===== src/rtl/serial_arith_pkg.sv =====
// Shared constants for the bit-serial arithmetic unit: FSM state encoding
// and the add/subtract mode selector values.
package serial_arith_pkg;

  localparam logic [1:0] ST_IDLE = 2'd0;
  localparam logic [1:0] ST_RUN  = 2'd1;
  localparam logic [1:0] ST_DONE = 2'd2;

  localparam logic MODE_SUB = 1'b0;
  localparam logic MODE_ADD = 1'b1;

  typedef enum logic [1:0] {
    S_IDLE = ST_IDLE,
    S_RUN  = ST_RUN,
    S_DONE = ST_DONE
  } state_e;

endpackage


===== src/rtl/full_add_sub_cell.sv =====
// One-bit combinational cell: full subtractor (mode=0) or full adder (mode=1).
// The sum/difference bit is identical in both modes; only the carry/borrow differs.
module full_add_sub_cell
  import serial_arith_pkg::*;
(
  input  logic x,
  input  logic y,
  input  logic cin,
  input  logic mode,
  output logic out,
  output logic cout
);

  logic diff_s;

  assign diff_s = x ^ y;
  assign out    = diff_s ^ cin;

  // Carry-out for add, borrow-out for subtract
  always_comb begin
    cout = 1'b0;
    case (mode)
      MODE_SUB: cout = (~x & y) | (~diff_s & cin);
      MODE_ADD: cout = (x & y) | (cin & diff_s);
      default:  cout = 1'b0;
    endcase
  end

endmodule


===== src/rtl/serial_add_sub.sv =====
// Bit-serial WIDTH-bit adder/subtractor: one bit per clock, LSB first, through a
// single add/sub cell, with carry/borrow, signed-overflow and zero flags.
module serial_add_sub
  import serial_arith_pkg::*;
#(
  parameter int WIDTH = 8
) (
  input  logic             clk,
  input  logic             rst,
  input  logic             start,
  input  logic             mode,
  input  logic [WIDTH-1:0] a,
  input  logic [WIDTH-1:0] b,
  output logic             busy,
  output logic             done,
  output logic [WIDTH-1:0] result,
  output logic             carry_borrow,
  output logic             overflow,
  output logic             zero
);

  localparam int CW = (WIDTH > 1) ? $clog2(WIDTH) : 1;
  localparam logic [CW-1:0] CNT_LAST = CW'(WIDTH - 1);
  localparam logic [CW-1:0] CNT_ONE  = CW'(1);

  state_e           state_q, state_d;
  logic [CW-1:0]    cnt_q, cnt_d;
  logic [WIDTH-1:0] a_q, a_d;
  logic [WIDTH-1:0] b_q, b_d;
  logic [WIDTH-1:0] res_q, res_d;
  logic             c_q, c_d;
  logic             mode_q, mode_d;
  logic             a_msb_q, a_msb_d;
  logic             b_msb_q, b_msb_d;
  logic             busy_q, busy_d;
  logic             done_q, done_d;
  logic             cb_q, cb_d;
  logic             ovf_q, ovf_d;
  logic             zero_q, zero_d;

  logic             bit_s;
  logic             cout_s;
  logic             ovf_s;
  logic [WIDTH-1:0] res_shift_s;

  full_add_sub_cell u_cell (
    .x    (a_q[0]),
    .y    (b_q[0]),
    .cin  (c_q),
    .mode (mode_q),
    .out  (bit_s),
    .cout (cout_s)
  );

  assign res_shift_s = {bit_s, res_q[WIDTH-1:1]};

  // On the final bit, bit_s is the result MSB, so overflow is known this cycle
  always_comb begin
    ovf_s = 1'b0;
    case (mode_q)
      MODE_SUB: ovf_s = (a_msb_q != b_msb_q) && (bit_s != a_msb_q);
      MODE_ADD: ovf_s = (a_msb_q == b_msb_q) && (bit_s != a_msb_q);
      default:  ovf_s = 1'b0;
    endcase
  end

  always_comb begin
    state_d = state_q;
    cnt_d   = cnt_q;
    a_d     = a_q;
    b_d     = b_q;
    res_d   = res_q;
    c_d     = c_q;
    mode_d  = mode_q;
    a_msb_d = a_msb_q;
    b_msb_d = b_msb_q;
    busy_d  = busy_q;
    done_d  = 1'b0;
    cb_d    = cb_q;
    ovf_d   = ovf_q;
    zero_d  = zero_q;
    case (state_q)
      S_IDLE, S_DONE: begin
        if (start) begin
          a_d     = a;
          b_d     = b;
          mode_d  = mode;
          a_msb_d = a[WIDTH-1];
          b_msb_d = b[WIDTH-1];
          c_d     = 1'b0;
          cnt_d   = '0;
          cb_d    = 1'b0;
          ovf_d   = 1'b0;
          zero_d  = 1'b0;
          busy_d  = 1'b1;
          state_d = S_RUN;
        end else begin
          busy_d  = 1'b0;
          state_d = S_IDLE;
        end
      end
      S_RUN: begin
        a_d   = {1'b0, a_q[WIDTH-1:1]};
        b_d   = {1'b0, b_q[WIDTH-1:1]};
        res_d = res_shift_s;
        c_d   = cout_s;
        cnt_d = cnt_q + CNT_ONE;
        if (cnt_q == CNT_LAST) begin
          busy_d  = 1'b0;
          done_d  = 1'b1;
          cb_d    = cout_s;
          ovf_d   = ovf_s;
          zero_d  = (res_shift_s == {WIDTH{1'b0}});
          state_d = S_DONE;
        end else begin
          busy_d  = 1'b1;
          state_d = S_RUN;
        end
      end
      default: begin
        busy_d  = 1'b0;
        state_d = S_IDLE;
      end
    endcase
  end

  always_ff @(posedge clk or posedge rst) begin
    if (rst) begin
      state_q <= S_IDLE;
      cnt_q   <= '0;
      a_q     <= '0;
      b_q     <= '0;
      res_q   <= '0;
      c_q     <= 1'b0;
      mode_q  <= 1'b0;
      a_msb_q <= 1'b0;
      b_msb_q <= 1'b0;
      busy_q  <= 1'b0;
      done_q  <= 1'b0;
      cb_q    <= 1'b0;
      ovf_q   <= 1'b0;
      zero_q  <= 1'b0;
    end else begin
      state_q <= state_d;
      cnt_q   <= cnt_d;
      a_q     <= a_d;
      b_q     <= b_d;
      res_q   <= res_d;
      c_q     <= c_d;
      mode_q  <= mode_d;
      a_msb_q <= a_msb_d;
      b_msb_q <= b_msb_d;
      busy_q  <= busy_d;
      done_q  <= done_d;
      cb_q    <= cb_d;
      ovf_q   <= ovf_d;
      zero_q  <= zero_d;
    end
  end

  assign busy         = busy_q;
  assign done         = done_q;
  assign result       = res_q;
  assign carry_borrow = cb_q;
  assign overflow     = ovf_q;
  assign zero         = zero_q;

endmodule


===== config.mk =====
export PLATFORM = ihp-sg13g2
export DESIGN_NAME = serial_add_sub
export DESIGN_NICKNAME = d
export VERILOG_FILES = /design/src/rtl/serial_arith_pkg.sv /design/src/rtl/full_add_sub_cell.sv /design/src/rtl/serial_add_sub.sv
export SDC_FILE = /design/constraint.sdc
export NUM_CORES = 1
export LEC_CHECK = 0
export BUFFER_PORTS_ARGS = -buffer_cell sg13g2_buf_2
export CAP_MARGIN = 30
export CORE_MARGIN = 20
export CORE_UTILIZATION = 49
export DETAILED_ROUTE_END_ITERATION = 10
export PLACE_DENSITY = 0.75
export SLEW_MARGIN = 20
export SYNTH_ARGS = -nofsm -noshare
export SYNTH_HDL_FRONTEND = slang
export SYNTH_SLANG_ARGS = --single-unit

===== constraint.sdc =====
create_clock -name clk -period 0.8 [get_ports clk]
set_input_delay 0.04 -clock clk [delete_from_list [all_inputs] [get_ports clk]]
set_output_delay 0.04 -clock clk [all_outputs]
set_load 0.1 [all_outputs]

===== ihp-sg13g2_excerpts/config.mk =====
# Some lines of ihp-sg13g2/config.mk
# A value set with ?= is a default, which the design's own settings replace.
export DONT_USE_CELLS += \
sg13g2_lgcp_1 \
sg13g2_sighold \
sg13g2_slgcp_1 \
sg13g2_dfrbp_2
export MIN_ROUTING_LAYER    ?= Metal2
export MAX_ROUTING_LAYER    ?= Metal5

===== ihp-sg13g2_excerpts/tech.lef =====
# Some lines of ihp-sg13g2/lef/sg13g2_tech.lef
LAYER Metal1
  TYPE ROUTING ;
  DIRECTION HORIZONTAL ;
  PITCH 0.42 ;
  WIDTH 0.16 ;
END Metal1
LAYER Metal2
  TYPE ROUTING ;
  DIRECTION VERTICAL ;
  PITCH 0.48 ;
  WIDTH 0.20 ;
END Metal2
LAYER Metal3
  TYPE ROUTING ;
  DIRECTION HORIZONTAL ;
  PITCH 0.42 ;
  WIDTH 0.20 ;
END Metal3
LAYER Metal4
  TYPE ROUTING ;
  DIRECTION VERTICAL ;
  PITCH 0.48 ;
  WIDTH 0.20 ;
END Metal4
LAYER Metal5
  TYPE ROUTING ;
  DIRECTION HORIZONTAL ;
  PITCH 0.42 ;
  WIDTH 0.20 ;
END Metal5
# Some lines of ihp-sg13g2/lef/sg13g2_stdcell.lef
SITE CoreSite
  CLASS CORE ;
  SIZE 0.48 BY 3.78 ;
END CoreSite

===== ihp-sg13g2_excerpts/setRC.tcl =====
# Some lines of ihp-sg13g2/setRC.tcl
# Resistance in kohm and capacitance in pF, per um of wire. Final timing uses extracted values instead.
set_layer_rc -layer Metal2 -resistance 2.53519E-03 -capacitance 1.69121E-04
set_layer_rc -layer Metal3 -resistance 1.54329E-03 -capacitance 1.82832E-04
set_layer_rc -layer Metal4 -resistance 6.31424E-04 -capacitance 1.66454E-04
set_layer_rc -layer Metal5 -resistance 6.84051E-04 -capacitance 8.57431E-05
set_wire_rc -signal -resistance 2.07259E-03 -capacitance 1.73072E-04
set_wire_rc -clock -resistance 2.48603E-03 -capacitance 1.44812E-04

===== ihp-sg13g2_excerpts/cells.lib =====
/* Excerpt of the cell library that the flow read, with its values unchanged. It holds, for a
   selection of cell families, the type with the most instances after synthesis of run 1. It also
   covers part of the worst setup path after synthesis of run 1. Some of that path's arcs have their
   delay table, in full. The other tables are samples, cut to their first index points. Everything
   else is left out. */
/* ihp-sg13g2/lib/sg13g2_stdcell_typ_1p20V_25C.lib */
library (sg13g2_stdcell_typ_1p20V_25C) {
  delay_model : table_lookup;
  capacitive_load_unit (1,pf);
  leakage_power_unit : "1pW";
  time_unit : "1ns";
  voltage_unit : "1V";
  nom_temperature : 25;
  nom_voltage : 1.2;
  operating_conditions (sg13g2_stdcell_typ_1p20V_25C) {
    process : 1;
    temperature : 25;
    voltage : 1.2;
  }
  power_lut_template (POWER_7x7ds1) {
    variable_1 : input_transition_time;
    variable_2 : total_output_net_capacitance;
  }
  lu_table_template (TIMING_DELAY_7x7ds1) {
    variable_1 : input_net_transition;
    variable_2 : total_output_net_capacitance;
  }
  power_lut_template (passive_POWER_7x1ds1) {
    variable_1 : input_transition_time;
  }
  cell (sg13g2_a22oi_1) {
    area : 10.8486;
    cell_leakage_power : 138.865;
    pin (Y) {
      direction : "output";
      function : "!((A1*A2)+(B1*B2))";
      max_capacitance : 0.3;
    }
    pin (A1) {
      direction : "input";
      capacitance : 0.00310361;
    }
    pin (A2) {
      direction : "input";
      capacitance : 0.00309569;
    }
    pin (B1) {
      direction : "input";
      capacitance : 0.00303787;
    }
    pin (B2) {
      direction : "input";
      capacitance : 0.00301539;
    }
  }
  cell (sg13g2_buf_4) {
    area : 14.5152;
    pin (X) {
      direction : "output";
      function : "A";
      max_capacitance : 1.2;
      timing () {
        related_pin : "A";
        timing_sense : positive_unate;
        timing_type : combinational;
        cell_rise (TIMING_DELAY_7x7ds1) {
          index_1 ("0.0186, 0.0966, 0.174, 0.3294, 0.6408, 1.263, 2.5074");
          index_2 ("0.001, 0.0936, 0.156, 0.2592, 0.432, 0.72, 1.2");
          values ( \
            "0.0708627, 0.146472, 0.190494, 0.262318, 0.382614, 0.582578, 0.915767", \
            "0.112562, 0.189354, 0.233147, 0.305124, 0.425221, 0.625319, 0.958699", \
            "0.142069, 0.221334, 0.264958, 0.336668, 0.456993, 0.657009, 0.989728", \
            "0.186016, 0.270647, 0.313167, 0.384914, 0.504516, 0.704125, 1.03711", \
            "0.250398, 0.343617, 0.387176, 0.458528, 0.576566, 0.774763, 1.10751", \
            "0.343592, 0.452729, 0.497676, 0.567669, 0.685707, 0.882699, 1.21466", \
            "0.476174, 0.609273, 0.659483, 0.731131, 0.84833, 1.04444, 1.3752" \
          );
        }
      }
    }
    pin (A) {
      direction : "input";
      capacitance : 0.00370215;
    }
  }
  cell (sg13g2_dfrbpq_1) {
    area : 48.9888;
    cell_leakage_power : 510.516;
    pin (Q) {
      direction : "output";
      function : "IQ";
      max_capacitance : 0.3;
      timing () {
        related_pin : "CLK";
        timing_sense : non_unate;
        timing_type : rising_edge;
        cell_rise (TIMING_DELAY_7x7ds1) {
          index_1 ("0.0186, 0.0966, 0.174, 0.3294, 0.6408, 1.263, 2.5074");
          index_2 ("0.001, 0.0234, 0.039, 0.0648, 0.108, 0.18, 0.3");
          values ( \
            "0.156312, 0.221556, 0.264872, 0.336742, 0.456284, 0.655461, 0.98727", \
            "0.193883, 0.259702, 0.303134, 0.374646, 0.494267, 0.693571, 1.02603", \
            "0.219552, 0.28525, 0.328671, 0.400172, 0.519756, 0.718981, 1.05283", \
            "0.258003, 0.323679, 0.367198, 0.438686, 0.558207, 0.75734, 1.0894", \
            "0.313349, 0.378983, 0.422406, 0.494019, 0.613563, 0.812697, 1.14462", \
            "0.389671, 0.455303, 0.498808, 0.570266, 0.689911, 0.889149, 1.22102", \
            "0.492522, 0.55849, 0.601935, 0.673454, 0.793027, 0.992345, 1.32417" \
          );
        }
      }
    }
    pin (CLK) {
      direction : "input";
      capacitance : 0.00276968;
      internal_power () {
        rise_power (passive_POWER_7x1ds1) {
          index_1 ("0.0186, 0.0966, 0.174");
          values ( \
            "0.0110468, 0.0106605, 0.0106869" \
          );
        }
      }
    }
    pin (D) {
      direction : "input";
      capacitance : 0.00141962;
    }
    pin (RESET_B) {
      direction : "input";
      capacitance : 0.00508666;
    }
    ff (IQ,IQN) {
      clear : "RESET_B'";
      clocked_on : "CLK";
      next_state : "D";
    }
  }
  cell (sg13g2_nand2_1) {
    area : 7.2576;
    cell_leakage_power : 81.2456;
    pin (Y) {
      direction : "output";
      function : "!(A*B)";
      max_capacitance : 0.3;
      internal_power () {
        related_pin : "B";
        rise_power (POWER_7x7ds1) {
          index_1 ("0.0186, 0.0966, 0.174");
          index_2 ("0.001, 0.0234");
          values ( \
            "0.00191815, 0.00206323", \
            "0.00176814, 0.00192937", \
            "0.00188254, 0.00186873" \
          );
        }
      }
    }
    pin (A) {
      direction : "input";
      capacitance : 0.00288593;
    }
    pin (B) {
      direction : "input";
      capacitance : 0.00297812;
    }
  }
  cell (sg13g2_nor2b_1) {
    area : 9.072;
    pin (Y) {
      direction : "output";
      function : "!(A+!B_N)";
      max_capacitance : 0.3;
      timing () {
        related_pin : "B_N";
        timing_sense : positive_unate;
        timing_type : combinational;
        cell_rise (TIMING_DELAY_7x7ds1) {
          index_1 ("0.0186, 0.0966, 0.174, 0.3294, 0.6408, 1.263, 2.5074");
          index_2 ("0.001, 0.0234, 0.039, 0.0648, 0.108, 0.18, 0.3");
          values ( \
            "0.0718906, 0.203199, 0.292994, 0.441362, 0.689935, 1.10338, 1.79305", \
            "0.105429, 0.236985, 0.327056, 0.475574, 0.724119, 1.13847, 1.82787", \
            "0.126989, 0.258726, 0.348764, 0.49739, 0.746092, 1.15988, 1.85035", \
            "0.15766, 0.290193, 0.380441, 0.529099, 0.777586, 1.19165, 1.88131", \
            "0.199678, 0.335331, 0.425212, 0.574097, 0.822785, 1.23694, 1.92687", \
            "0.257633, 0.399417, 0.489182, 0.638048, 0.887326, 1.3009, 1.99071", \
            "0.33249, 0.488753, 0.578974, 0.728364, 0.977157, 1.39116, 2.08124" \
          );
        }
      }
    }
    pin (A) {
      direction : "input";
      capacitance : 0.00292348;
    }
    pin (B_N) {
      direction : "input";
      capacitance : 0.00226593;
    }
  }
}

**Word level (Yosys, flattened, before mapping)**

Cells that the tools add are included.

- Add/sub/neg operators: 1
- Equal/unequal tests: 8
- Multiplexer cells: 24
- Bitwise gates (word level): 11
- Reductions and logical operators: 9

Operators with widths:

| cell | count |
|---|---|
| 8-bit case mux with 2 select lines | 2 |
| 8-bit 2-to-1 mux | 2 |
| 1-bit case mux with 2 select lines | 7 |
| 1-bit 2-to-1 mux | 9 |
| 8-bit logical NOT | 1 |
| 3-bit case mux with 2 select lines | 1 |
| 1-bit bitwise AND | 4 |
| 2-bit inequality test (second input constant) | 2 |
| 2-bit case mux with 2 select lines | 1 |
| 2-bit AND reduction | 2 |
| 3-bit by 1-bit adder with 3-bit output (second input constant) | 1 |
| 3-bit == test (second input constant) | 1 |
| 3-bit 2-to-1 mux | 1 |
| 1-bit inverter | 3 |
| 3-bit AND reduction | 1 |
| 2-bit by 1-bit == test with 1-bit output (second input constant) | 1 |
| 2-bit == test (second input constant) | 1 |
| 1-bit logical AND | 2 |
| 2-bit logical NOT | 1 |
| 2-bit 2-to-1 mux | 1 |
| 1-bit inequality test | 2 |
| 1-bit bitwise OR | 2 |
| 2-bit nonzero test | 1 |
| 2-bit OR reduction | 1 |
| other kinds (2) | 3 |

- Register bits after elaboration: 38
- Bits of input ports: 20
- Logic and storage cells: 67

**Depth between registers and ports, before layout**

Gate-level depths: netlist of run 1.

- Depth in word-level cells: 7
- Depth in mapped cells: 6
- Mapped depth without buffers: 4

**By module**

From an unflattened synthesis of run 1, not the netlist that was laid out.

- Cell total of the unflattened synthesis: 139
- Area, all modules: 2844.3 um^2

Modules (own cells, without submodules):

| module | instances | cells each | area each (um^2) | seq. area each (um^2) |
|---|---|---|---|---|
| serial_add_sub | 1 | 133 | 2777.2 | 1763.6 |
| full_add_sub_cell | 1 | 6 | 67.1 | 0.0 |

**Least setup slack after synthesis of run 1**

Ideal clock, no wire load.

- Kind: register to register
- From: reg state_q[0]
- To: reg res_q[1] (netlist: result[1])
- Arrival time: 1.086 ns
- Setup slack: -0.413 ns
- Stages on the path, launching flop included: 5
- Buffers on the path: 2
- Period minus slack after synthesis: 1.213 ns
- Cell sequence: dfrbpq_1 > nor2b_1 > buf_4 > buf_2 > mux2_1

- Cells in the longest elaborated chain, start to end: 1

Ends and longest elaborated chain:

| element | line | source |
|---|---|---|
| start, declared | serial_add_sub.sv:26 | `state_e state_q, state_d;` |
| start signal, assigned | serial_add_sub.sv:144 | `state_q <= state_d;` |
| 2-bit by 1-bit == test with 1-bit output | serial_add_sub.sv:82 | `case (state_q)` |
| end signal, assigned | serial_add_sub.sv:148 | `res_q <= res_d;` |
| end, declared | serial_add_sub.sv:30 | `logic [WIDTH-1:0] res_q, res_d;` |

No other way between the ends.
A chain may end at the register's enable or synchronous reset.

**Worst setup path in the final report of run 1**

- From: reg state_q[0]
- To: reg cnt_q[1]

- Cells in the longest elaborated chain, start to end: 4
- Elaborated cells on any way between the ends: 8
- Those cells by class: eq/ne: 3; mux: 1; reduce/logical: 4

Ends and longest elaborated chain:

| element | line | source |
|---|---|---|
| 2-bit == test / 2-bit logical NOT (equally long branches) | serial_add_sub.sv:82 |  |
| 2-bit OR reduction | serial_add_sub.sv:82 |  |
| 2-bit inequality test (no source line) / 2-bit nonzero test (equally long branches) | n/a |  |
| 2-bit AND reduction (no source line) | n/a |  |
| end signal, assigned | serial_add_sub.sv:145 | `cnt_q <= cnt_d;` |
| end, declared | serial_add_sub.sv:27 | `logic [CW-1:0] cnt_q, cnt_d;` |

Several ways; a longest one is shown, not always the timed one.

**Use of the excerpt's cells after synthesis of run 1**

Cells by type:

| cell | count | area (um^2) |
|---|---|---|
| dfrbpq_1 | 36 | 1763.6 |
| nand2_1 | 33 | 239.5 |
| a22oi_1 | 17 | 184.4 |
| nor2b_1 | 2 | 18.1 |
| buf_4 | 1 | 14.5 |
| types not in the excerpt (18) | 53 | 616.9 |
| all cells | 142 | 2837.1 |

**Worst setup path after synthesis of run 1, arc by arc**

Ideal clock, no wire load.

- Kind: register to register
- Clock arrival at the launching flip-flop: 0.0000 ns

Arcs:

| cell | arc | edges | slew at the input (ns) | fanout | output load (pF) | arc delay (ns) |
|---|---|---|---|---|---|---|
| dfrbpq_1 | CLK -> Q | rise -> rise | 0.0000 | 5 | 0.1133 | 0.4618 |
| nor2b_1 | B_N -> Y | rise -> rise | 0.4635 | 1 | 0.0039 | 0.1928 |
| buf_4 | A -> X | rise -> rise | 0.0984 | 7 | 0.0253 | 0.1334 |
| buf_2 | A -> X | rise -> rise | 0.0450 | 10 | 0.0394 | 0.1279 |
| mux2_1 | S -> X | rise -> fall | 0.0901 | 1 | 0.0014 | 0.1705 |

- Arrival time: 1.0864 ns
- Required time: 0.6736 ns
- Setup slack: -0.4128 ns

==> qor.txt, run 1 <==
OUTCOME
----------------------------------------------------------------------------------------
Run status                                                                  complete, but fails checks
Violated checks                                                             negative setup slack

ROUTE
----------------------------------------------------------------------------------------
Number of vias per cell after detailed routing                                     5.650
DRC marker count from the first detailed-route iteration                              56
Routed via count                                                                    1243
Metal4 wirelength from detailed routing                                       81 microns
Metal3 Wirelength                                                               2.172 mm
Detailed-routing wirelength on Metal2                                           3.151 mm
DR DRC count                                                                           0
Post-detailed-route count of antenna-violating nets                                    0
Routed wire length per instance                                             24.56 microns
Total Routed Length                                                             5.404 mm
Number of search-and-repair iterations in the first detailed-routing pass              4

LAYOUT
----------------------------------------------------------------------------------------
Final Net Count                                                                      238
Most frequent cells in the layout                                           dfrbpq_1, buf_2, nand2_2
Final core utilization                                                            71.65%
Register Area                                                               0.001771 sq mm
Antenna fix cells                                                                      0
Relative area change from synthesis to final layout                               37.53%
Number of fillers in the final layout                                                244
Area used by multi-input combinational logic                                0.001056 sq mm
Final Instance Count excl. Fillers                                                   220
Ratio of cells with drive above 1 in the final layout                             42.27%

CRITICAL PATH
----------------------------------------------------------------------------------------
Master of the slowest instance on the critical path                             dfrbpq_2
CP Buf/Inv Count                                                                       1
Cell family with the largest share of critical-path delay                   simple AND/OR/NAND/NOR gates
Worst path cell trace                                                       nor2b_2 > nor2_2 > buf_8 > o21ai_1 > o21ai_1
Setup crit start kind                                                               flop
Maximum fanout encountered on the critical timing path                                 6
WP data arrival                                                                  0.99 ns
Cell type with the highest occurrence count on the critical path                 o21ai_1
Category of the critical setup timing path                                       reg2reg
Stage delay of the slowest cell on the critical path                             0.19 ns
Required time at the worst-slack endpoint                                        0.91 ns
Kind of capture point of the worst setup path                                       flop

TIMING
----------------------------------------------------------------------------------------
Hold slack                                                                    0.01718 ns
Post-route clock skew                                                        0.002927 ns
Actual slew at the worst max-slew pin                                          0.2411 ns
Unrepaired setup endpoints after global routing                                      yes
Final Hold Vio Count                                                                   0
Max-slew headroom at the worst pin                                                90.39%
Aggregate negative setup slack                                                 -1.138 ns
Max-slew violations                                                                    0
Count of final setup violators                                                        22
Max-fanout violation count                                                             0
Highest achievable clock rate                                                   1137 MHz
Smallest setup slack after layout                                            -0.07928 ns
Final min period                                                               0.8793 ns
Final worst-path cycle share                                                      109.9%

LOGIC SYNTHESIS
----------------------------------------------------------------------------------------
Post-synth design cell area                                                 0.002838 sq mm
Yosys top cell area share                                                         62.16%
Count of cell types in the netlist                                                    23
Post-synth top area cell                                                        dfrbpq_1
Top FF cell, synth                                                              dfrbpq_1
Sequential share of the synthesized area                                          62.16%
Number of warnings printed during yosys synthesis                                      1
Total nets after synthesis                                                           162
Average instance area after synthesis                                        19.98 sq um
Flops & latches, synth                                                                36
Area contributors post-synth                                                dfrbpq_1, nand2_1, mux2_1, a22oi_1, o21ai_1
Cells after Synth                                                                    142

CLOCK TREE
----------------------------------------------------------------------------------------
Max Root-Sink Buffers                                                                  2
Clock tree from TritonCTS                                                          built
Clock insertion delay at the later pin of the skew report                        0.22 ns
Clock slew at reported path FFs                                                  0.04 ns
Total CTS buffers                                                                      9
Count of H-tree levels built during CTS                                                3
Clk Tree Root Cell                                                                 buf_4
Sinks on Clock Net                                                                    36

FLOORPLAN
----------------------------------------------------------------------------------------
Full die area                                                               0.01348 sq mm
Die boundary width                                                          116.1 microns
Vert. Die Dim                                                               116.1 microns
Count of standard-cell rows                                                           19
Boundary pin count                                                                    33
Core footprint                                                              0.005447 sq mm
Starting density of the core                                                      52.10%
Number of tap cells inserted                                                           0

PLACEMENT
----------------------------------------------------------------------------------------
Detailed Place HPWL                                                             4.112 mm
Count of input and output buffers                                                     32
Number of placed instances, taps included                                            199
Final weighted congestion in routability-driven placement                         0.5382

POWER AND IR DROP
----------------------------------------------------------------------------------------
Clock share of power                                                               10.0%
Final Total Pwr                                                                 8.378 mW
Switching Fraction                                                                33.44%
Proportion of power drawn by combinational gates                                   43.2%
Power dissipated by switching net loads                                         2.802 mW
Power density normalized to cell area                                       2147 mW/mm^2
Design internal power                                                           5.576 mW
Register share of total power                                                      46.8%
Leakage power figure                                                            131.4 nW
Maximum vdd ir drop                                                             14.52 mV

GLOBAL ROUTING
----------------------------------------------------------------------------------------
Overall routing resource usage                                                    5.685%
Number of global-route vias before repair                                           1307
First-pass GRT wire length                                                      8.251 mm
Antenna violations before repair                                                       0
Remaining Overflow, GRT                                                                0
Pin count of the biggest net entering global routing                                   9

HOLD PATH
----------------------------------------------------------------------------------------
Hold WC Path Type                                                                 in2reg

FLOW RUN
----------------------------------------------------------------------------------------
Max-cap viol count                                                                     0

-- final timing paths --
path,slack [ns],depth (start not counted),from,to
setup / recovery,-0.08,5,state_q[0],cnt_q[1]
hold / removal,0.02,3,b[5],b_q[5]
setup reg to reg,-0.08,5,state_q[0],cnt_q[1]
hold reg to reg,0.29,2,overflow,overflow
max in group asynchronous,0.40,3,rst,mode_q
min in group asynchronous,0.08,2,rst,a_q[3]
-- logic make-up after synthesis --
group,count (synthesis),synth area share (%)
muxes,11,7.035
and+or+nand+nor,53,15.03
xor gates and xnor gates,5,2.558
AOI/OAI and AO/OA,25,9.315
buffers and inverters,12,3.901
DFF,36,62.16
-- cell usage after synthesis (2+ instances only) --
master and instances:
nand3_1 5, dfrbpq_1 36, a22oi_1 17, inv_1 5, o21ai_1 6, xnor2_1 2
xor2_1 3, nand2_1 33, nor2b_1 2, or2_1 2, buf_2 5, nor2_1 3
nand2b_1 2, a21o_1 2, mux2_1 11
-- worst min-delay path: cells and delay by family --
kind | cells | cell delay (ns)
simple gates | 1 | 0.03
compound gates | 1 | 0.06
buf+inv | 1 | 0.05
-- layer usage --
metal | vias to the layer above | GRT usage, % | part of all wire, %
Metal5 | - | 0 | 0
Metal3 | 19 | 7.813 | 40
Metal2 | 555 | 15.90 | 58
Metal4 | 0 | 0.1051 | 1.5
Metal1 | 669 | - | -
-- per-stage QoR --
| step | worst slack [ns] | instance area [sq um] |
|---|---|---|
| final | -0.07928 | 3903 |
| after detailed placement | -0.1036 | 3420 |
| after floorplan | -0.2025 | 2849 |
| after global routing | -0.1530 | 3903 |
| after CTS | -0.09092 | 3723 |
| after global placement | -0.05801 | 3420 |
-- repair_timing --
| item | 4_1_cts | 5_1_grt |
|---|---|---|
| gates resized for setup | 24 | 33 |
| hold endpoints to repair | 1 | 2 |
| hold buffers | 1 | 2 |
| pin swaps | 13 | 11 |
| setup endpoints to repair | 31 | 38 |
| setup buffers | 5 | 5 |
-- state kept, by name, indices dropped and copies added (netlist names) --
name          flops
a_q               8
done              1
zero              1
mode_q            1
a_msb_q           1
state_q           1
result            8
b_q               8
carry_borrow      1
overflow          1
b_msb_q           1
cnt_q             3
c_q               1
-- cell type report --
class	instances	share of cell area, %
inverter	5	0.7438
timing repair buffer	72	22.92
sequential	36	45.37
clock buffer	9	3.347
multi-input combinational	94	27.06
clock inverter	4	0.5579
-- power by group through the flow --
stage               sequential, mW  combinational, mW  clock (mW)
CTS                           3.91               3.32       0.859
floorplan                     4.82               1.24           0
detailed placement            3.92               3.07           0
global placement              3.87               2.98           0
global route                  3.98               3.85       0.947
finish                        3.92               3.62       0.838
Power figures use the tool's default switching activity.
==> inputs of run 2 (changes only) <==
--- a/config.mk
+++ b/config.mk
@@ -5,12 +5,12 @@
 export SDC_FILE = /design/constraint.sdc
 export NUM_CORES = 1
 export LEC_CHECK = 0
-export BUFFER_PORTS_ARGS = -buffer_cell sg13g2_buf_2
 export CAP_MARGIN = 30
 export CORE_MARGIN = 20
-export CORE_UTILIZATION = 49
+export CORE_UTILIZATION = 54
 export DETAILED_ROUTE_END_ITERATION = 10
-export PLACE_DENSITY = 0.75
+export DONT_BUFFER_PORTS = 1
+export PLACE_DENSITY = 0.74
 export SLEW_MARGIN = 20
 export SYNTH_ARGS = -nofsm -noshare
 export SYNTH_HDL_FRONTEND = slang
==> qor.txt, run 2 (synthesis results as in run 1) <==
OUTCOME
----------------------------------------------------------------------------------------
Run status                                                                  complete, but fails checks   unchanged
Violated checks                                                             negative setup slack   unchanged

CLOCK TREE
----------------------------------------------------------------------------------------
Clock insertion delay at the later pin of the skew report                        0.22 ns   about the same
Total CTS buffers                                                                      9   unchanged
Clock slew at reported path FFs                                                  0.04 ns   about the same
Count of H-tree levels built during CTS                                                3   unchanged
Clk Tree Root Cell                                                                 buf_4   unchanged
Sinks on Clock Net                                                                    36   unchanged
Clock tree from TritonCTS                                                          built   unchanged
Max Root-Sink Buffers                                                                  2   unchanged

LAYOUT
----------------------------------------------------------------------------------------
Final Net Count                                                                      231   was 238
Final Instance Count excl. Fillers                                                   213   was 220
Ratio of cells with drive above 1 in the final layout                             32.39%   was 42.27%
Relative area change from synthesis to final layout                               41.18%   was 37.53%
Leading cell type in the layout, fill and taps excluded                         dfrbpq_1
Antenna fix cells                                                                      0   unchanged
Finished Cell Area                                                          0.004006 sq mm   was 0.003903 sq mm
Final core utilization                                                            81.78%   was 71.65%
Most frequent cells in the layout                                           dfrbpq_1, nand2_2, a22oi_1, dlygate4sd3_1, buf_1   was dfrbpq_1, buf_2, nand2_2

ROUTE
----------------------------------------------------------------------------------------
Detailed-routing wirelength on Metal2                                           3.578 mm   was 3.151 mm
Post-detailed-route count of antenna-violating nets                                    0   unchanged
Number of search-and-repair iterations in the first detailed-routing pass              4   unchanged
Routed wire length per instance                                             30.62 microns   was 24.56 microns
Metal3 Wirelength                                                               2.529 mm   was 2.172 mm
Number of vias per cell after detailed routing                                     6.380   was 5.650
Metal4 wirelength from detailed routing                                      413 microns   was 81 microns
Total Routed Length                                                             6.521 mm   was 5.404 mm
DRC marker count from the first detailed-route iteration                             129   was 56
Highest layer used for signal routing                                             Metal4   unchanged
DR DRC count                                                                           0   unchanged
Routed via count                                                                    1359   was 1243

TIMING
----------------------------------------------------------------------------------------
Hold slack                                                                    0.02429 ns   was 0.01718 ns
Unrepaired setup endpoints after global routing                                      yes   unchanged
Final worst-path cycle share                                                      126.9%   was 109.9%
Post-route clock skew                                                        0.004323 ns   was 0.002927 ns
Smallest setup slack after layout                                             -0.2155 ns   was -0.07928 ns
Final Hold Vio Count                                                                   0   unchanged
Count of final setup violators                                                        23   was 22
Max-fanout violation count                                                             0   unchanged
Highest achievable clock rate                                                  984.7 MHz   was 1137 MHz
Aggregate negative setup slack                                                 -1.548 ns   was -1.138 ns
Final min period                                                                1.016 ns   was 0.8793 ns
Max-slew headroom at the worst pin                                                90.21%   was 90.39%
Max-slew violations                                                                    0   unchanged
Actual slew at the worst max-slew pin                                          0.2455 ns   was 0.2411 ns

HOLD PATH
----------------------------------------------------------------------------------------
Hold WC Path Type                                                               in2async   was in2reg

CRITICAL PATH
----------------------------------------------------------------------------------------
Kind of capture point of the worst setup path                                       flop   unchanged
Critical register-to-register path startpoint                                        c_q   was state_q[0]
Register-to-register setup slack                                                -0.22 ns   was -0.08 ns
Required time at the worst-slack endpoint                                        0.88 ns   was 0.91 ns
Launching element of the worst setup path                                            c_q   was state_q[0]
Setup crit start kind                                                               flop   unchanged
Maximum fanout encountered on the critical timing path                                 3   was 6
Category of the critical setup timing path                                       reg2reg   unchanged
WP data arrival                                                                  1.10 ns   was 0.99 ns

POWER AND IR DROP
----------------------------------------------------------------------------------------
Leakage power figure                                                            100.7 nW   was 131.4 nW
Clock share of power                                                                9.8%   was 10.0%
Proportion of power drawn by combinational gates                                   46.0%   was 43.2%
Design internal power                                                           5.851 mW   was 5.576 mW
Register share of total power                                                      44.2%   was 46.8%
Maximum vdd ir drop                                                             20.28 mV   was 14.52 mV
Final Total Pwr                                                                 8.909 mW   was 8.378 mW
Power dissipated by switching net loads                                         3.058 mW   was 2.802 mW
Switching Fraction                                                                34.32%   was 33.44%
Power density normalized to cell area                                       2224 mW/mm^2   was 2147 mW/mm^2

FLOORPLAN
----------------------------------------------------------------------------------------
Starting density of the core                                                      57.93%   was 52.10%
Full die area                                                               0.01265 sq mm   was 0.01348 sq mm
Count of standard-cell rows                                                           18   was 19
Die boundary width                                                          112.5 microns   was 116.1 microns
Vert. Die Dim                                                               112.5 microns   was 116.1 microns
Core footprint                                                              0.004899 sq mm   was 0.005447 sq mm
Number of tap cells inserted                                                           0   unchanged
Boundary pin count                                                                    33   unchanged

PLACEMENT
----------------------------------------------------------------------------------------
Count of input and output buffers                                                      0   was 32
Final weighted congestion in routability-driven placement                         0.5214   was 0.5382
Detailed Place HPWL                                                             4.012 mm   was 4.112 mm
Setup WS pre-CTS                                                             -0.07049 ns   was -0.1036 ns
Post-DP Area                                                                0.003206 sq mm   was 0.003420 sq mm
Number of placed instances, taps included                                            177   was 199

GLOBAL ROUTING
----------------------------------------------------------------------------------------
Overall routing resource usage                                                    6.854%   was 5.685%
Remaining Overflow, GRT                                                                0   unchanged
Antenna violations before repair                                                       0   unchanged
Pin count of the biggest net entering global routing                                   9   unchanged
Number of global-route vias before repair                                           1344   was 1307
First-pass GRT wire length                                                      9.223 mm   was 8.251 mm

FLOW RUN
----------------------------------------------------------------------------------------
Max-cap viol count                                                                     0   unchanged

-- run 2: critical path, cell delays in order, from the launching register on --
cell,delay [ns]
dfrbpq_2,0.20
xor2_1,0.14
xnor2_1,0.20
nand4_1,0.19
o21ai_1,0.14
-- run 2: metal layers --
layer	GRT usage (%)	up-vias
Metal1	-	660
Metal2	19.46	633
Metal3	9.290	66
Metal4	0.03868	0
Metal5	0	-
-- run 2: path summary, 6_finish.rpt --
kind | to | cells past startpoint
min in group clk | carry_borrow | 3
worst max-delay path | zero | 4
worst max register to register | zero | 4
max in group asynchronous | result[1] | 2
worst min register to register | b_q[2] | 2
worst min-delay path | b_q[6] | 1
-- run 2: power groups by stage --
stage	Sequential [mW]	Clock [mW]	Combinational, mW
floorplan	4.82	0	1.24
global placement	3.86	0	3.00
detailed placement	3.89	0	3.09
CTS	3.89	0.859	3.51
global route	3.99	0.942	4.30
finish	3.94	0.871	4.10
-- run 2: final cells by class --
type	instances	area, sq um
fillers	153	892.7
inverters	5	29.03
clock buffers	9	130.6
repair buffers	65	1012
flip-flops and latches	36	1771
multi-input cells	94	1041
clock inverters	4	21.77
-- run 2: what timing repair did --
item	CTS	global route
hold buffers	17	0
gates resized for setup	27	16
endpoints found under the hold margin	19	0
setup endpoints to repair	29	26
pin swaps	14	5
setup buffers	5	5
